**config.mk**
```make
export PLATFORM = asap7
export DESIGN_NAME = fetch_unit
export DESIGN_NICKNAME = d
export VERILOG_FILES = /design/src/rtl/cpu_types_pkg.sv /design/src/rtl/fetch_unit.sv
export SDC_FILE = /design/constraint.sdc
export NUM_CORES = 1
export LEC_CHECK = 0
export BUFFER_PORTS_ARGS = -buffer_cell BUFx2_ASAP7_75t_R
export CAP_MARGIN = 20
export CORE_MARGIN = 1
export CORE_UTILIZATION = 54
export CORNER = TC
export CTS_BUF_LIST = BUFx8_ASAP7_75t_R
export DETAILED_ROUTE_END_ITERATION = 7
export PLACE_DENSITY_LB_ADDON = 0.05
export SETUP_SLACK_MARGIN = 50.0
export SLEW_MARGIN = 5
export SYNTH_ARGS = -nofsm -noshare
export SYNTH_HDL_FRONTEND = slang
export SYNTH_SLANG_ARGS = --single-unit
```
**constraint.sdc**
```tcl
# times in ps, capacitances in fF
create_clock -name CLK -period 420 [get_ports CLK]
set_clock_uncertainty 15 [all_clocks]
set_input_delay 21 -clock CLK [delete_from_list [all_inputs] [get_ports CLK]]
set_output_delay 21 -clock CLK [all_outputs]
set_load 5 [all_outputs]
```
**src/rtl/cpu_types_pkg.sv**
```systemverilog
// Shared types for the pipelined MIPS core.
package cpu_types_pkg;

  localparam int unsigned WORD_W = 32;

  typedef logic [WORD_W-1:0] word_t;

  typedef enum logic [1:0] {
    FETCH  = 2'd0,
    SQUASH = 2'd1,
    HALTED = 2'd2
  } fetch_state_t;

endpackage

```
**src/rtl/fetch_unit.sv**
```systemverilog
// Instruction-fetch stage: owns the PC, drives the imem read port and feeds IF/ID.
// Redirects that arrive during an outstanding miss are parked until the miss completes.
module fetch_unit
  import cpu_types_pkg::*;
#(
  parameter word_t PC_INIT = 32'h0000_0000
) (
  input  logic  CLK,
  input  logic  RST,
  input  logic  ihit,
  input  word_t imemload,
  input  logic  stall,
  input  logic  redirect,
  input  word_t redirect_pc,
  input  logic  halt,
  output logic  imemREN,
  output word_t imemaddr,
  output word_t instruction,
  output word_t pc_src,
  output logic  disable_fetch
);

  word_t        pc, pc_next;
  word_t        pend_pc, pend_pc_next;
  fetch_state_t state, state_next;

  // State register
  always_ff @(posedge CLK or posedge RST) begin
    if (RST) begin
      pc      <= PC_INIT;
      pend_pc <= '0;
      state   <= FETCH;
    end else begin
      pc      <= pc_next;
      pend_pc <= pend_pc_next;
      state   <= state_next;
    end
  end

  // Next-PC selection and FSM transitions
  always_comb begin
    pc_next      = pc;
    pend_pc_next = pend_pc;
    state_next   = state;
    unique case (state)
      FETCH: begin
        if (redirect && ihit) begin
          pc_next = redirect_pc;
        end else if (redirect) begin
          // Keep pc so the cache can finish the request it is working on
          pend_pc_next = redirect_pc;
          state_next   = SQUASH;
        end else if (halt) begin
          state_next = HALTED;
        end else if (!stall && ihit) begin
          pc_next = pc + 32'd4;
        end
      end
      SQUASH: begin
        if (redirect) pend_pc_next = redirect_pc;
        if (ihit) begin
          pc_next    = redirect ? redirect_pc : pend_pc;
          state_next = FETCH;
        end
      end
      HALTED: begin
        state_next = HALTED;
      end
      default: begin
        state_next = FETCH;
      end
    endcase
  end

  assign imemaddr      = pc;
  assign imemREN       = (state != HALTED);
  assign instruction   = ihit ? imemload : 32'h0000_0000;
  assign pc_src        = pc + 32'd4;
  assign disable_fetch = stall | redirect | (state != FETCH);

endmodule

```
; ---- Yosys cells after proc, flatten, opt, wreduce, memory -nomap -nowiden
; Cells that the tools add are included.
[word_totals]
output_inout_bits = 98
ramBits = 0
wordCells = 39
inputBits = 70
memories = 0
mem_bits_ro = 0
latch_bits = 0
reg_bits = 66
[op_classes]
reduce_logical = 9
shifts = 0
add_sub_neg = 1
bitwise = 2
n_div = 0
n_eq_ne = 9
n_mux = 15
magnitude_cmp = 0
mul = 0
[ops]
columns = operator, n
row1 = 32-bit two-way mux, 8
row2 = 32-bit one-hot mux with 2 select lines, 2
row3 = 32-bit by 3-bit adder with 32-bit output (second input constant), 1
row4 = 3-bit != test (second input constant), 4
row5 = 2-bit two-way mux, 4
row6 = 2-bit != test (second input constant), 3
row7 = 2-bit one-hot mux with 3 select lines, 1
row8 = 5-bit AND reduction, 1
row9 = 2-bit nonzero test, 2
row10 = 3-bit AND reduction, 1
row11 = 2-bit by 1-bit == test with 1-bit output (second input constant), 1
row12 = 2-bit == test (second input constant), 1
row13 = 1-bit logical AND, 2
row14 = 2-bit logical NOT, 1
row15 = 1-bit OR, 2
row16 = 2-bit AND reduction, 1
row17 = 1-bit logical NOT, 1

; ---- Depth between registers and ports, before layout
; Gate-level depths: netlist of run 1.
[depth]
word_depth = 7
ltp_mapped = 8
depth_no_buf = 5

; ---- Worst setup path before layout of run 1
; No wires, ideal clock.
[synth_timing]
path_kind = flip-flop to flip-flop
startpoint = register pc[2], in the netlist imemaddr[2]
endpoint = register pc[16], in the netlist imemaddr[16]
path_stages_with_launch = 8
synth_period_minus_slack_ps = 372.4
required_ps = 378.3
arrival_time_ps = 330.7
path_buffers = 2
setup_slack_ps = 47.6
setup_ps = 26.7
cell_sequence = DFFASRHQNx1 > OR5x1 > BUFx6f > OR3x2 > BUFx6f > OR4x1 > OA222x2 > OAI22x1
[synth_via]
elab_chain_cells = 6
[synth_lines]
columns = item, line_no
row1 = start: declaration, fetch_unit.sv:23  ; word_t pc, pc_next;
row2 = start signal: assignment, fetch_unit.sv:34  ; pc <= pc_next;
row3 = 32-bit by 3-bit adder with 32-bit output, fetch_unit.sv:56  ; pc_next = pc + 32'd4;
row4 = 32-bit two-way mux, fetch_unit.sv:55  ; end else if (!stall && ihit) begin
row5 = 32-bit two-way mux, fetch_unit.sv:53  ; end else if (halt) begin
row6 = 32-bit two-way mux, fetch_unit.sv:49  ; end else if (redirect) begin
row7 = 32-bit two-way mux, fetch_unit.sv:47  ; if (redirect && ihit) begin
row8 = 32-bit one-hot mux with 2 select lines, fetch_unit.sv:45  ; unique case (state)
; Every way passes these cells. The select of a mux whose other input is x is not followed.
; A chain may end at the register's enable or synchronous reset.

; ---- Final worst setup path of run 1
[layout_timing]
startpoint = register pc[5], in the netlist imemaddr[5]
endpoint = output port pc_src[28]
[layout_via]
elab_chain_cells = 1
[layout_lines]
columns = item, line_no
row1 = 32-bit by 3-bit adder with 32-bit output, fetch_unit.sv:78  ; assign pc_src = pc + 32'd4;
row2 = end: declaration, fetch_unit.sv:19  ; output word_t pc_src,
; Every way passes these cells.

==> results of run 1 <==
[final cells by class]
| type | count | share of cell area, % |
|---|---|---|
| timing repair buffer | 286 | 24.3 |
| clock buffer | 12 | 2.24 |
| multi-input combinational | 323 | 37.8 |
| clock inverter | 3 | 0.187 |
| sequential | 66 | 26.7 |
| tap | 80 | 2.49 |
| tie | 66 | 3.08 |
| inverter | 67 | 3.14 |
[final timing paths]
check                               end  slack (ps)             from  cells after the start
setup / recovery             pc_src[28]          36      imemaddr[5]                      6
hold / removal             imemaddr[15]          -2              RST                      3
setup reg to reg            imemaddr[5]          79         state[0]                      5
hold reg to reg             imemaddr[0]          57      imemaddr[0]                      2
max in group asynchronous  imemaddr[12]         267              RST                      4
min in group CLK           imemaddr[23]           9  redirect_pc[23]                      5
[synth_stat cells (all sizes together)]
cell       number
AO32            9
INV            67
OA21            7
NOR2           38
AO22            5
OAI22          14
OA31            1
DFFASRHQN      66
AND2           49
AND3            6
AND5            2
OA222          14
AO221           8
TIEHI           1
OR3            17
BUF            38
XOR2            1
OR2             7
OR4             6
OA211           3
OA221           1
NOR3            2
AO21           53
AOI21          15
OAI21           4
AND4            1
AO222           3
NAND2          25
AOI22           1
AO31            1
XNOR2          23
AO211           1
OR5             6
[metrics by stage]
stage | util [%] | worst slack (ps)
final | 78.7 | 36.3
after global routing | 78.7 | 27.0
after CTS | 77.5 | 37.3
after detailed placement | 68.7 | 34.4
after global placement | 68.7 | 36.8
after floorplan | - | 48.2
[worst min-delay path, cell delays in order]
cell   delay [ps]
BUFx2          15
BUFx2          18
INVx2          48
[routing by layer]
metal  part of all wire, %  vias up  GRT usage [%]  wire length (um)
M6                       0        0              0                 0
M1                       -     2278              -                 -
M4                      13      116           4.43               221
M2                      32     3229           26.7               562
M7                       0        -              0                 0
M5                     4.7        0           4.25                82
M3                      51      494           26.3               886
[flip-flops by register name (all words and copies together), names as in the netlist]
signal,cells
pend_pc,32
state,2
imemaddr,32
[cells in the final DEF, fill, tap and decap left out, types with 7 or more instances in the layout]
cell type    count
XNOR2x2         23
AO21x1          53
BUFx3           49
AO221x1          8
BUFx2          220
TIEHIx1         66
OAI22x1         14
OA222x2         14
BUFx8           12
AND2x2          49
NAND2x1         24
AO32x1           9
NOR2x1          38
DFFASRHQNx1     66
OR3x1           16
BUFx6f          13
OA21x2           7
AOI21x1         15
INVx1           67
[power groups by stage]
stage	Combinational [mW]	Clock (mW)	Sequential, mW
2_1_floorplan	0.480	0	0.386
3_3_place_gp	0.603	0	0.400
3_5_place_dp	0.608	0	0.403
4_1_cts	0.695	0.168	0.377
6_report	0.709	0.167	0.379
5_1_grt	0.736	0.173	0.384
[logic make-up (layout without fill, tap and decap cells)]
| family | Yosys count | after routing |
|---|---|---|
| AO/OA/AOI/OAI | 140 | 140 |
| XOR/XNOR | 24 | 24 |
| buffers and inverters | 105 | 368 |
| flip-flops | 66 | 66 |
| other | 1 | 66 |
| AND/OR/NAND/NOR | 159 | 159 |
[timing repair]
item / in CTS / in global routing
gates cloned: 1 / 0
setup buffers: 29 / 11
pin swaps: 19 / 18
endpoints found under the setup margin: 19 / 33
resized for setup: 29 / 14
hold endpoints to repair: 83 / 0
hold buffers: 67 / 0
==> results.cfg, run 1 <==
[run_status]
outcome = finished, violations left
failed_checks = negative hold slack

[logic_synthesis]
synthTopCellsByArea = DFFASRHQNx1 38%, AO21x1 7.0%, AND2x2 6.5%, XNOR2x2 5.6%, NOR2x1 5.0%
yosys.area_share.simple_pct = 21.9
synth_compound_area_share_pct = 25.5
synth_top_area_share_pct = 37.8
syn-cell-area_um2 = 66.1
ys_warn_count = 1
synth-seq-cells = 66
synth_fa_ha_area_share_pct = 0
yosysSeqAreaShare_pct = 37.8
yosysTopAreaCell = DFFASRHQNx1
synthCells = 495
syn_avg_cell_area_um2 = 0.134
synth_comb_area_leader = compound AO/OA/AOI/OAI gates
synth_cell_types = 39
synth-xor-area-share_pct = 5.82

[clock_tree]
cts_tree = built
cts.path.max_buffers = 2
cts_buffers = 9
clock_latency_ps = 52
htreeDepth = 3
cts-root-buf = BUFx8
cts.sinks = 66
clk_pin_slew_ps = 15

[timing]
tns_ps = 0
relSlewSlack_pct = 55.2
fmax_mhz = 2610
setup_viol = 0
slew_viol_final = 0
min_period_ps = 384
hold_slack_ps = -1.92
post-route-period-util_pct = 91.4
rsz0062_at_grt = true
finalHoldViolCount = 2
max_slew.worst_pin.slew_ps = 143

[worst_hold_path]
min_path_type = in -> async

[route]
wl_per_cell_um = 1.94
dr_total_vias = 6117
first_pass_iters = 4
antenna_left = 0
routed_wl_um = 1750
drt_first_iter_violations = 186
route.detailed.drc = 0
vias_per_cell = 6.77

[worst_setup_path]
crit_buf_inv = 1
critical_path.max_stage_delay_ps = 61
arrival_ps = 348
critPathTopFamily = simple AND/OR/NAND/NOR gates
crit_path_cell_trace = OR5x1 > OR3x2 > OR4x2 > NOR2x1 > XNOR2x2 > BUFx6f
end_kind = primary output
cp_slowest_cell = DFFASRHQNx1
crit_type = reg -> out
critPathRequiredTime_ps = 384
path_max_fanout = 5
start_kind = register

[global_routing]
grt_overflow = 0
grt_max_degree = 45
grt_pass1_vias = 5798
grt_pass1_wl_um = 2780
grt_usage_pct = 12.6

[power_and_ir_drop]
p_switching_uw = 525
power_per_cell_area_nw_per_um2 = 13400
p_clk_share_pct = 13.3
pwr-share-comb_pct = 56.5
leakagePower_nw = 73.0
p_sw_share_pct = 41.8
pwr-share-seq_pct = 30.2
intPower_uw = 730
ir_worst_vdd_v = 0.00978
power.total_mw = 1.25

[final_layout]
design_area_um2 = 93.6
fin_nets = 889
ff_latch_area_um2 = 25.0
final_cells = 903
antenna_cells = 0
drive_above_1_share_pct = 50.8
fillers = 610
area_growth_pct = 41.6
multi_input_area_um2 = 35.4

[die]
core_um2 = 119
initial_core_util_pct = 55.6
die_area_um2 = 171
die_height_um = 13.1
fp-row-count = 40
die_w_um = 13.1
ioPinCount = 168

[placement]
portBuffers = 167
place.gp.congestion = 0.566
dpl.cell_count = 780
dp_hpwl_um = 1200
postPlaceCellArea_um2 = 81.7

[run]
cap_violations = 0
Power figures use the tool's default switching activity.
==> run 2: changes to the inputs <==
Settings changed: CORE_MARGIN 1 to 2.
==> run 2 against run 1 <==
The run now ends clean. Clock power down 4%. Final area shrank 1.4%. Worst hold slack improved by 4.5 ps. Sequential power is 2% higher. Power decreased by 1.6%. Critical path depth unchanged. Via count is 0.54% lower. Critical endpoint is now pc_src[27].
==> results.cfg, run 2 (same netlist as run 1, synthesis figures left out) <==
[placement]
postPlaceCellArea_um2 = 81.8
dpl.cell_count = 779
dp_slack_ps = 47.8
dp_hpwl_um = 1380
portBuffers = 167
place.gp.congestion = 0.588

[worst_setup_path]
cp_slowest_cell = DFFASRHQNx1
critical_path.max_stage_delay_ps = 61
critPathTopFamily = simple AND/OR/NAND/NOR gates
path_common_cell = BUFx4f
crit_type = reg -> out
reg2reg_from = state[1]
path_max_fanout = 6
start_kind = register
arrival_ps = 355
crit_path_cell_trace = OR5x1 > OR3x2 > OR4x2 > BUFx4f > XNOR2x2 > BUFx4f
r2r_slack_ps = 61
crit_buf_inv = 2
endpoint = pc_src[27]
worstSetupStartpoint = imemaddr[5]
cp.depth = 6
critPathRequiredTime_ps = 384
end_kind = primary output
r2r_cells = 6
reg2reg_to = imemaddr[29]

[final_layout]
final_cells = 888
multi_input_area_um2 = 35.4
design_area_um2 = 92.3
final_common_cell = BUFx2
layout_common_cells = 220 x BUFx2, 69 x INVx1, 66 x DFFASRHQNx1, 66 x TIEHIx1, 53 x AO21x1
drive_above_1_share_pct = 49.6
ff_latch_area_um2 = 25.0
antenna_cells = 0
fillers = 574
area_growth_pct = 39.6
fin_nets = 873
post-route-util_pct = 78.0

[route]
first_pass_iters = 4
routed_wl_um = 1890
wl_per_cell_um = 2.13
dr_total_vias = 6084
route.detailed.drc = 0
vias_per_cell = 6.85
drt_first_iter_violations = 161
antenna_left = 0

[clock_tree]
clk_pin_slew_ps = 14
cts.path.max_buffers = 2
clock_latency_ps = 53
cts_buffers = 9
cts_tree = built
cts.sinks = 66
htreeDepth = 3
cts-root-buf = BUFx8

[worst_hold_path]
min_path_type = in -> async

[die]
die_height_um = 15.1
die_area_um2 = 227
core_um2 = 118
fp-row-count = 40
die_w_um = 15.1
ioPinCount = 168
initial_core_util_pct = 55.9

[timing]
max_slew.worst_pin.slew_ps = 162
finalHoldViolCount = 0
rsz0062_at_grt = true
post-route-period-util_pct = 93.1
setup_viol = 0
fin_ws_ps = 28.9
tns_ps = 0
relSlewSlack_pct = 49.3
min_period_ps = 391
fmax_mhz = 2560
hold_slack_ps = 2.62
slew_viol_final = 0

[power_and_ir_drop]
p_sw_share_pct = 42.3
p_clk_share_pct = 13.0
p_switching_uw = 523
pwr-share-seq_pct = 31.2
leakagePower_nw = 70.7
power_per_cell_area_nw_per_um2 = 13400
ir_worst_vdd_v = 0.00925
power.total_mw = 1.23
pwr-share-comb_pct = 55.8
intPower_uw = 712

[global_routing]
grt_pass1_vias = 5560
grt_max_degree = 41
grt_usage_pct = 9.76
grt_overflow = 0
grt_pass1_wl_um = 2900

[run]
cap_violations = 0

[run_status]
outcome = complete, no violations
-- run 2: cell types whose count changed in the layout (fill, tap and decap cells not counted), sizes merged --
cell and change:
INV +2, BUF -17
-- run 2: power groups by stage --
| stage | clock network [mW] | registers (mW) | logic (mW) |
|---|---|---|---|
| final | 0.160 | 0.386 | 0.689 |
| after detailed placement | 0 | 0.403 | 0.616 |
| after global routing | 0.168 | 0.392 | 0.718 |
| after CTS | 0.161 | 0.385 | 0.686 |
| after global placement | 0 | 0.400 | 0.611 |
| after floorplan | 0 | 0.386 | 0.480 |
-- run 2: per-layer routing --
metal,GRT usage (%),wire (um),up-vias
M2,19.5,600,3193
M1,-,-,2247
M6,0,0,0
M5,4.00,112,0
M4,4.58,254,118
M3,19.7,927,526
M7,0,0,-
-- run 2: layout make-up --
class                      instances  area share (%)
tap                               80            2.53
clock buffer                      11            2.08
sequential                        66            27.1
multi-input combinational        323            38.4
tie                               66            3.13
timing repair buffer             270            23.3
inverter                          67            3.19
clock inverter                     5           0.284
-- run 2: worst min path at each step --
| stage | end | slack [ps] | cells after the start |
|---|---|---|---|
| 2_1_floorplan | pend_pc[12] | 14 | 1 |
| 3_3_place_gp | pend_pc[21] | 32 | 2 |
| 3_5_place_dp | pend_pc[0] | 33 | 2 |
| 4_1_cts | pend_pc[8] | 3 | 3 |
| 5_1_grt | pend_pc[10] | 0.7 | 3 |
| 6_report | pend_pc[8] | 3 | 3 |
-- run 2: repair_timing --
action	in CTS	in global routing
endpoints found under the hold margin	86	0
setup buffers	19	8
hold buffers	66	0
pin swaps	19	17
endpoints found under the setup margin	20	33
resized for setup	32	9
-- run 2: worst register-to-register path, stage delays in order, from the launching register on --
cell	delay, ps
DFFASRHQNx1	91
INVx1	41
OA21x2	55
BUFx10	47
AND2x2	37
AO222x2	41
AO22x1	26
==> run 3: changes to the inputs <==
Settings changed: BUFFER_PORTS_ARGS -buffer_cell BUFx2_ASAP7_75t_R to not set, CORE_UTILIZATION 54 to 65, DONT_BUFFER_PORTS set to 1.
==> run 3 against run 2 <==
First-iteration DRC count increased by 35%. Routed wire length decreased by 0.21%. Combinational power decreased by 8.0%. Critical endpoint unchanged.
==> results.cfg, run 3 (same netlist as run 1, synthesis figures left out) <==
[route]
wl_per_cell_um = 2.49
vias_per_cell = 7.50
antenna_left = 0
wl_m2_um = 531
first_pass_iters = 4
dr_total_vias = 5694
routed_wl_um = 1890
route.detailed.drc = 0
drt_first_iter_violations = 218
m3_length_um = 923
top_layer = M5
wl_m4_um = 309

[worst_setup_path]
r2r_cells = 7
start_kind = register
r2r_slack_ps = 67
critPathRequiredTime_ps = 384
reg2reg_from = imemaddr[6]
arrival_ps = 343
crit_type = reg -> out
path_max_fanout = 6
reg2reg_to = imemaddr[17]
end_kind = primary output

[final_layout]
final_cells = 759
fin_nets = 752
area_growth_pct = 24.2
final_common_cell = BUFx2
fillers = 431
antenna_cells = 0
post-route-util_pct = 84.6
layout_common_cells = 107 x BUFx2, 69 x INVx1, 66 x DFFASRHQNx1, 66 x TIEHIx1, 53 x AO21x1
design_area_um2 = 82.1
drive_above_1_share_pct = 40.5

[clock_tree]
cts.path.max_buffers = 2
clk_pin_slew_ps = 15
htreeDepth = 3
cts_tree = built
cts_buffers = 9
cts.sinks = 66
cts-root-buf = BUFx8
clock_latency_ps = 53

[timing]
max_slew.worst_pin.slew_ps = 244
tns_ps = 0
rsz0062_at_grt = true
relSlewSlack_pct = 23.7
post-route-period-util_pct = 90.3
slew_viol_final = 0
finalHoldViolCount = 0
min_period_ps = 379
fmax_mhz = 2640
setup_viol = 0

[placement]
place.gp.congestion = 0.566
portBuffers = 0
dp_hpwl_um = 1240
postPlaceCellArea_um2 = 69.3
dpl.cell_count = 604

[global_routing]
grt_overflow = 0
grt_pass1_wl_um = 2860
grt_max_degree = 53
grt_pass1_vias = 5297
grt_usage_pct = 11.2

[power_and_ir_drop]
pwr-share-seq_pct = 32.6
p_sw_share_pct = 44.0
p_clk_share_pct = 13.0
power_per_cell_area_nw_per_um2 = 14200
pwr-share-comb_pct = 54.4
power.total_mw = 1.17
intPower_uw = 652
ir_worst_vdd_v = 0.00718
p_switching_uw = 513
leakagePower_nw = 59.2

[worst_hold_path]
worstHoldStart = redirect_pc[26]
min_path_type = in -> reg
hold_path_depth = 3
hold_end = imemaddr[26]

[die]
die_area_um2 = 198
die_w_um = 14.1
initial_core_util_pct = 68.1
ioPinCount = 168
die_height_um = 14.1
core_um2 = 97.1
fp-row-count = 36

[run_status]
outcome = complete, no violations

[run]
cap_violations = 0
run 3: metal layers:
metal	vias to the layer above	global-route usage (%)
M1	2006	-
M2	2934	21.7
M3	627	22.9
M4	127	5.61
M5	0	4.47
M6	0	0
M7	-	0
run 3: worst max-delay path: stages, from the launching register on:
cell and delay (ps):
DFFASRHQNx1 62, OR5x1 56, OR3x2 50, OR4x2 53, BUFx4f 25, XNOR2x2 40
run 3: per-stage QoR:
stage | hold WS [ps] | setup WS [ps]
6_report | 0.397 | 40.6
5_1_grt | 0.591 | 36.1
4_1_cts | 0.188 | 47.0
3_5_place_dp | 14.3 | 58.7
3_3_place_gp | 14.1 | 61.3
2_1_floorplan | 13.9 | 48.2
run 3: worst max-delay path by stage:
stage / from / to / slack (ps) / depth (start not counted)
2_1_floorplan: imemaddr[2] / pc_src[28] / 48 / 6
4_1_cts: imemaddr[5] / pc_src[27] / 47 / 5
5_1_grt: imemaddr[6] / pc_src[27] / 36 / 5
3_3_place_gp: imemaddr[5] / pc_src[28] / 61 / 5
3_5_place_dp: imemaddr[5] / pc_src[28] / 59 / 5
6_report: imemaddr[6] / pc_src[27] / 41 / 5
run 3: cell type report:
class	instances	area, um^2	area share [%]
clock inverters	6	0.306	0.373
clock buffers	10	1.75	2.13
tie cells	66	2.89	3.51
multi-input cells	323	35.3	43.0
flip-flops and latches	66	25.0	30.5
well taps	72	2.10	2.56
repair buffers	149	11.8	14.4
inverters	67	2.95	3.59
run 3: timing repair:
action / in CTS / in global routing
endpoints found under the setup margin: 18 / 31
setup buffers: 21 / 11
gates resized for setup: 3 / 1
endpoints found under the hold margin: 112 / 1
pin swaps: 11 / 11
hold buffers: 106 / 1
run 3: power groups by stage:
stage | clock [mW] | combinational, mW | sequential (mW)
3_5_place_dp | 0 | 0.504 | 0.403
2_1_floorplan | 0 | 0.480 | 0.386
5_1_grt | 0.158 | 0.659 | 0.385
4_1_cts | 0.151 | 0.619 | 0.379
6_report | 0.152 | 0.634 | 0.380
3_3_place_gp | 0 | 0.501 | 0.399
